===== src/rtl/ms_display_pkg.sv =====
// Shared types and constants for the millisecond display scanner.
package ms_display_pkg;

  typedef enum logic [1:0] {IDLE, D0, D1, D2} state_t;

  typedef struct packed {
    logic [3:0] hund;
    logic [3:0] tens;
    logic [3:0] ones;
  } snap_t;

  // Segment patterns, {g,f,e,d,c,b,a}, active-high
  localparam logic [6:0] SEG_0     = 7'b0111111;
  localparam logic [6:0] SEG_1     = 7'b0000110;
  localparam logic [6:0] SEG_2     = 7'b1011011;
  localparam logic [6:0] SEG_3     = 7'b1001111;
  localparam logic [6:0] SEG_4     = 7'b1100110;
  localparam logic [6:0] SEG_5     = 7'b1101101;
  localparam logic [6:0] SEG_6     = 7'b1111101;
  localparam logic [6:0] SEG_7     = 7'b0000111;
  localparam logic [6:0] SEG_8     = 7'b1111111;
  localparam logic [6:0] SEG_9     = 7'b1101111;
  localparam logic [6:0] SEG_DASH  = 7'b1000000;
  localparam logic [6:0] SEG_BLANK = 7'b0000000;

  localparam logic [2:0] DIG_NONE  = 3'b000;
  localparam logic [2:0] DIG_ONES  = 3'b001;
  localparam logic [2:0] DIG_TENS  = 3'b010;
  localparam logic [2:0] DIG_HUNDS = 3'b100;

  function automatic logic bcd_bad(input logic [3:0] d);
    return d > 4'd9;
  endfunction

endpackage


===== src/rtl/bcd_to_seg7.sv =====
// Combinational BCD to 7-segment decoder with blanking; illegal codes show a dash.
module bcd_to_seg7
  import ms_display_pkg::*;
(
  input  logic [3:0] bcd,
  input  logic       blank,
  output logic [6:0] seg
);

  always_comb begin
    seg = SEG_DASH;
    if (blank) begin
      seg = SEG_BLANK;
    end else begin
      case (bcd)
        4'd0:    seg = SEG_0;
        4'd1:    seg = SEG_1;
        4'd2:    seg = SEG_2;
        4'd3:    seg = SEG_3;
        4'd4:    seg = SEG_4;
        4'd5:    seg = SEG_5;
        4'd6:    seg = SEG_6;
        4'd7:    seg = SEG_7;
        4'd8:    seg = SEG_8;
        4'd9:    seg = SEG_9;
        default: seg = SEG_DASH;
      endcase
    end
  end

endmodule


===== src/rtl/ms_display_scan.sv =====
// Time-multiplexed 3-digit 7-segment scanner for the millisecond count.
// Snapshot is taken once per frame so a mid-frame count change never tears the display.
module ms_display_scan
  import ms_display_pkg::*;
#(
  parameter int SCAN_DIV       = 4,
  parameter int BLANK_CYC      = 1,
  parameter int SEG_ACTIVE_LOW = 0,
  parameter int DIG_ACTIVE_LOW = 0
) (
  input  logic       clk,
  input  logic       rst,
  input  logic [3:0] MIL001,
  input  logic [3:0] MIL010,
  input  logic [3:0] MIL100,
  input  logic       hold,
  output logic [6:0] seg,
  output logic [2:0] digit_en,
  output logic       frame_done,
  output logic       bcd_err
);

  localparam int DIV_W = (SCAN_DIV > 1) ? $clog2(SCAN_DIV) : 1;
  localparam logic [DIV_W-1:0] DIV_LAST = DIV_W'(SCAN_DIV - 1);
  localparam logic [DIV_W-1:0] BLANK_V  = DIV_W'(BLANK_CYC);
  localparam logic [6:0] SEG_XOR = (SEG_ACTIVE_LOW != 0) ? 7'h7F : 7'h00;
  localparam logic [2:0] DIG_XOR = (DIG_ACTIVE_LOW != 0) ? 3'h7 : 3'h0;

  state_t           state, state_n;
  logic [DIV_W-1:0] div, div_n;
  snap_t            snap, snap_n;
  logic             err, err_n;
  logic             enter_d0, load;
  logic [3:0]       dsel;
  logic             bsel;
  logic [6:0]       seg_d;
  logic [2:0]       dig_d;
  logic             fd_d;

  always_ff @(posedge clk) begin
    if (rst) begin
      state      <= IDLE;
      div        <= '0;
      snap       <= '0;
      err        <= 1'b0;
      seg        <= SEG_BLANK ^ SEG_XOR;
      digit_en   <= DIG_NONE ^ DIG_XOR;
      frame_done <= 1'b0;
    end else begin
      state      <= state_n;
      div        <= div_n;
      snap       <= snap_n;
      err        <= err_n;
      seg        <= seg_d ^ SEG_XOR;
      digit_en   <= dig_d ^ DIG_XOR;
      frame_done <= fd_d;
    end
  end

  assign bcd_err = err;

  always_comb begin
    state_n  = state;
    div_n    = div + 1'b1;
    enter_d0 = 1'b0;
    if (state == IDLE) begin
      state_n  = D0;
      div_n    = '0;
      enter_d0 = 1'b1;
    end else if (div == DIV_LAST) begin
      div_n = '0;
      case (state)
        D0:      state_n = D1;
        D1:      state_n = D2;
        default: begin
          state_n  = D0;
          enter_d0 = 1'b1;
        end
      endcase
    end
  end

  // Outputs are decoded from the next-state view so the captured value shows with no extra latency.
  always_comb begin
    load   = enter_d0 & ~hold;
    snap_n = load ? snap_t'{hund: MIL100, tens: MIL010, ones: MIL001} : snap;
    err_n  = err | (load & (bcd_bad(MIL100) | bcd_bad(MIL010) | bcd_bad(MIL001)));
    dsel   = 4'd0;
    bsel   = 1'b1;
    dig_d  = DIG_NONE;
    case (state_n)
      D0: begin
        dsel  = snap_n.ones;
        bsel  = 1'b0;
        dig_d = DIG_ONES;
      end
      D1: begin
        dsel  = snap_n.tens;
        bsel  = (snap_n.hund == 4'd0) && (snap_n.tens == 4'd0);
        dig_d = DIG_TENS;
      end
      D2: begin
        dsel  = snap_n.hund;
        bsel  = (snap_n.hund == 4'd0);
        dig_d = DIG_HUNDS;
      end
      default: ;
    endcase
    if (div_n < BLANK_V) dig_d = DIG_NONE;
    fd_d = (state_n == D2) && (div_n == DIV_LAST);
  end

  bcd_to_seg7 u_dec (
    .bcd   (dsel),
    .blank (bsel),
    .seg   (seg_d)
  );

endmodule

===== config.mk =====
export PLATFORM = asap7
export DESIGN_NAME = ms_display_scan
export DESIGN_NICKNAME = d
export VERILOG_FILES = /design/src/rtl/ms_display_pkg.sv /design/src/rtl/bcd_to_seg7.sv /design/src/rtl/ms_display_scan.sv
export SDC_FILE = /design/constraint.sdc
export NUM_CORES = 1
export LEC_CHECK = 0
export BUFFER_PORTS_ARGS = -buffer_cell BUFx2_ASAP7_75t_R
export CAP_MARGIN = 15
export CORE_MARGIN = 0.5
export CORE_UTILIZATION = 61
export CORNER = TC
export CTS_CLUSTER_SIZE = 8
export DETAILED_ROUTE_END_ITERATION = 16
export PLACE_DENSITY = 0.95
export SYNTH_ARGS = -nofsm -noshare
export SYNTH_HDL_FRONTEND = slang
export SYNTH_SLANG_ARGS = --single-unit
export TNS_END_PERCENT = 5

===== constraint.sdc =====
# times in ps, capacitances in fF
create_clock -name clk -period 780 [get_ports clk]
set_input_delay 195 -clock clk [delete_from_list [all_inputs] [get_ports clk]]
set_output_delay 195 -clock clk [all_outputs]
set_load 0.5 [all_outputs]

==> qor.txt <==
start point of the worst hold path -> snap[0]$_SDFF_PP0_
Inserted Clock Buffers -> 3
initial drt markers -> 23
Std-Cell Core Area -> 35.6 um2
overall global routing resource usage -> 0.0938
remaining antenna violation count after routing -> 0
number of placement rows -> 22
required arrival time at the worst endpoint -> 832 ps
most frequent cells in the layout -> BUFx2, DFFHQNx1, INVx1, NOR2x1
Clk pin slew, worst setup/hold paths -> 43 ps
Worst Tran Pin Value -> 102 ps
Storage cell area -> 8.16 um2
share of cells above drive strength 1 -> 0.387
Final setup viols -> 0
power density over the cells -> 3280 nW/um2
worst slew margin relative to its limit -> 0.681
Hold Crit Class -> reg2reg
Max Fanout on Critical Path -> 11
post-synthesis sequential area ratio -> 0.365
count of different cell masters after synthesis -> 32
I/O Buffers -> 26
final worst clock skew -> 4.63 ps
clock period minus final worst setup slack -> 400 ps
signed area change from the synthesized netlist to the final layout -> 10.9%
FMAX -> 2.50 GHz
total number of vias -> 1489
leading cell type in the layout, fill and taps excluded -> BUFx2
count of boundary I/O pins -> 27
number of levels the H-tree was split into -> 1
die footprint -> 49.8 um2
Critical Path Sink Type -> flip-flop
remaining global-route overflow -> 0
total half-perimeter wirelength after legalization and detailed placement -> 279 um
register-to-register setup slack -> 382 ps
final worst path period share -> 0.513
count of mapped cells out of synthesis -> 171
crit path DAT -> 452 ps
wire length on M2 -> 124 um
setup bufs post-CTS -> 0
post-layout instance count excluding filler cells -> 235
final layout net count -> 208
total count of max-transition violations in the final report -> 0
post-cts gate resize count -> 0
setup TNS -> 0 ps
Synth Area per Inst -> 0.131 um2
number of global-route vias before repair -> 1448
fill cell total of the finished layout -> 169
routed wirelength normalized by instance count -> 1.51 um
ratio of routed vias to standard cells -> 6.34
cell at the root of the clock tree -> BUFx2
classification of the worst setup path -> in2reg
area of the mapped netlist -> 22.4 um2
worst r2r path cells -> 7
starting density of the core -> 0.629
CTS tree -> done
height of the die -> 7.06 um
Hold Path Cell Cnt -> 1
number of warnings issued by yosys -> 1
worst reg2reg path startpoint -> state[1]$_SDFF_PP0_
later-pin clock latency in the skew report -> 51 ps
total area of multi-input combinational cells -> 12.1 um2
Worst IR Drop VDD -> 0.00109 V
Detail Route M3 WL -> 189 um
DR WL M4 -> 31 um
status -> complete, no violations
leakage power summed over all cells -> 0.0197 uW
reported max-cap violation count -> 0
clock sink total -> 28
number of storage elements in the synthesis netlist -> 28
post-synth net total -> 186
Endpoint, Worst Hold -> snap[0]$_SDFF_PP0_
Placer Congestion -> 0.496
setup repair after global routing missed its margin -> false
Final Hold Fails -> 0
Worst setup SP type -> input port
number of placed cells counting well taps -> 232
first-pass GRT wire length -> 595 um
maximum number of pins on one net before global-route repair -> 15
buffer levels on the longest clock path -> 2
hold buffer count at cts -> 0
detailed-route DRC error count -> 0
endpoint of the most critical register-to-register path -> seg[3]$_SDFF_PP0_
total wire length -> 354 um
Chip Width -> 7.06 um
Antenna diodes -> 0
DR pass1 iterations -> 3
[synth_stat cells (all sizes together)]
cell type   n  area [um2]
OR5         1       0.117
DFFHQN     28        8.16
AO221       1       0.146
NAND2       2       0.175
AOI211      7        1.22
OA21       12        1.22
AO21       11       0.991
AO211       3       0.700
BUF         9       0.962
OA211       2       0.233
OR3         7       0.627
AND4        3       0.335
AOI221      1       0.204
OR2         4       0.350
XOR2        1       0.160
OAI21       2       0.233
AND3        4       0.350
OA221       2       0.467
INV        26        1.14
NAND3       2       0.321
NOR2       16        1.40
OR4         6       0.627
AND2       12        1.05
AOI21       6       0.700
XNOR2       3       0.481
[power breakdown]
part           switching [uW]  internal [uW]
Sequential               1.64           45.5
Combinational            9.06           9.48
Clock                    11.8           4.05
Total                    22.5           59.0
[critical path: stages]
cell and delay [ps]:
BUFx2 30, AO21x2 48, AO21x1 38, OA221x2 51, AOI21x1 16, AOI211x1 21
OA211x2 51
[through the flow]
step / setup WS (ps) / power [uW] / instance area, um2 / hold WS, ps / util
after floorplan: 349 / 63.7 / 22.4 / 58.9 / -
after global placement: 329 / 66.9 / 24.6 / 60.8 / 0.691
after detailed placement: 322 / 67.5 / 24.6 / 61.8 / 0.691
after CTS: 381 / 81.4 / 24.8 / 61.6 / 0.697
after global routing: 368 / 83.6 / 24.8 / 63.3 / 0.697
final: 380 / 81.5 / 24.8 / 61.5 / 0.697
[per-layer routing]
metal  part of all wire  up-vias  global-route usage
M1                    -      619                   -
M2                 0.35      765               0.192
M3                 0.53       91               0.215
M4                0.088       14              0.0194
M5                0.020        0              0.0242
M6                    0        0                   0
M7                    0        -                   0
[cell type report]
type                       count  share of cell area
multi-input combinational    108               0.488
inverter                      26              0.0458
clock buffer                   3             0.00881
tap                           44              0.0517
timing repair buffer          26              0.0764
sequential                    28               0.329
[logic make-up (layout without fill, tap and decap cells)]
family,count (synthesis),count (layout),synth area share
and+or+nand+nor,57,57,0.239
AOI/OAI and AO/OA,47,47,0.274
buffers and inverters,35,55,0.0938
DFF,28,28,0.365
xor gates and xnor gates,4,4,0.0287
[registers in the layout, indices dropped and copies added (netlist names)]
register / flops
div: 2
digit_en: 3
state: 2
frame_done: 1
bcd_err: 1
seg: 7
snap: 12
[how the worst max path moves through the flow]
stage                        start                 to  slack [ps]  cells past startpoint
2_1_floorplan                 hold  seg[3]$_SDFF_PP0_         349                      8
3_3_place_gp                  hold  seg[3]$_SDFF_PP0_         329                      7
3_5_place_dp                  hold  seg[3]$_SDFF_PP0_         322                      7
4_1_cts                       hold  seg[3]$_SDFF_PP0_         381                      7
5_1_grt        state[1]$_SDFF_PP0_  seg[3]$_SDFF_PP0_         368                      7
6_report                      hold  seg[3]$_SDFF_PP0_         380                      7
Power figures use the tool's default switching activity.
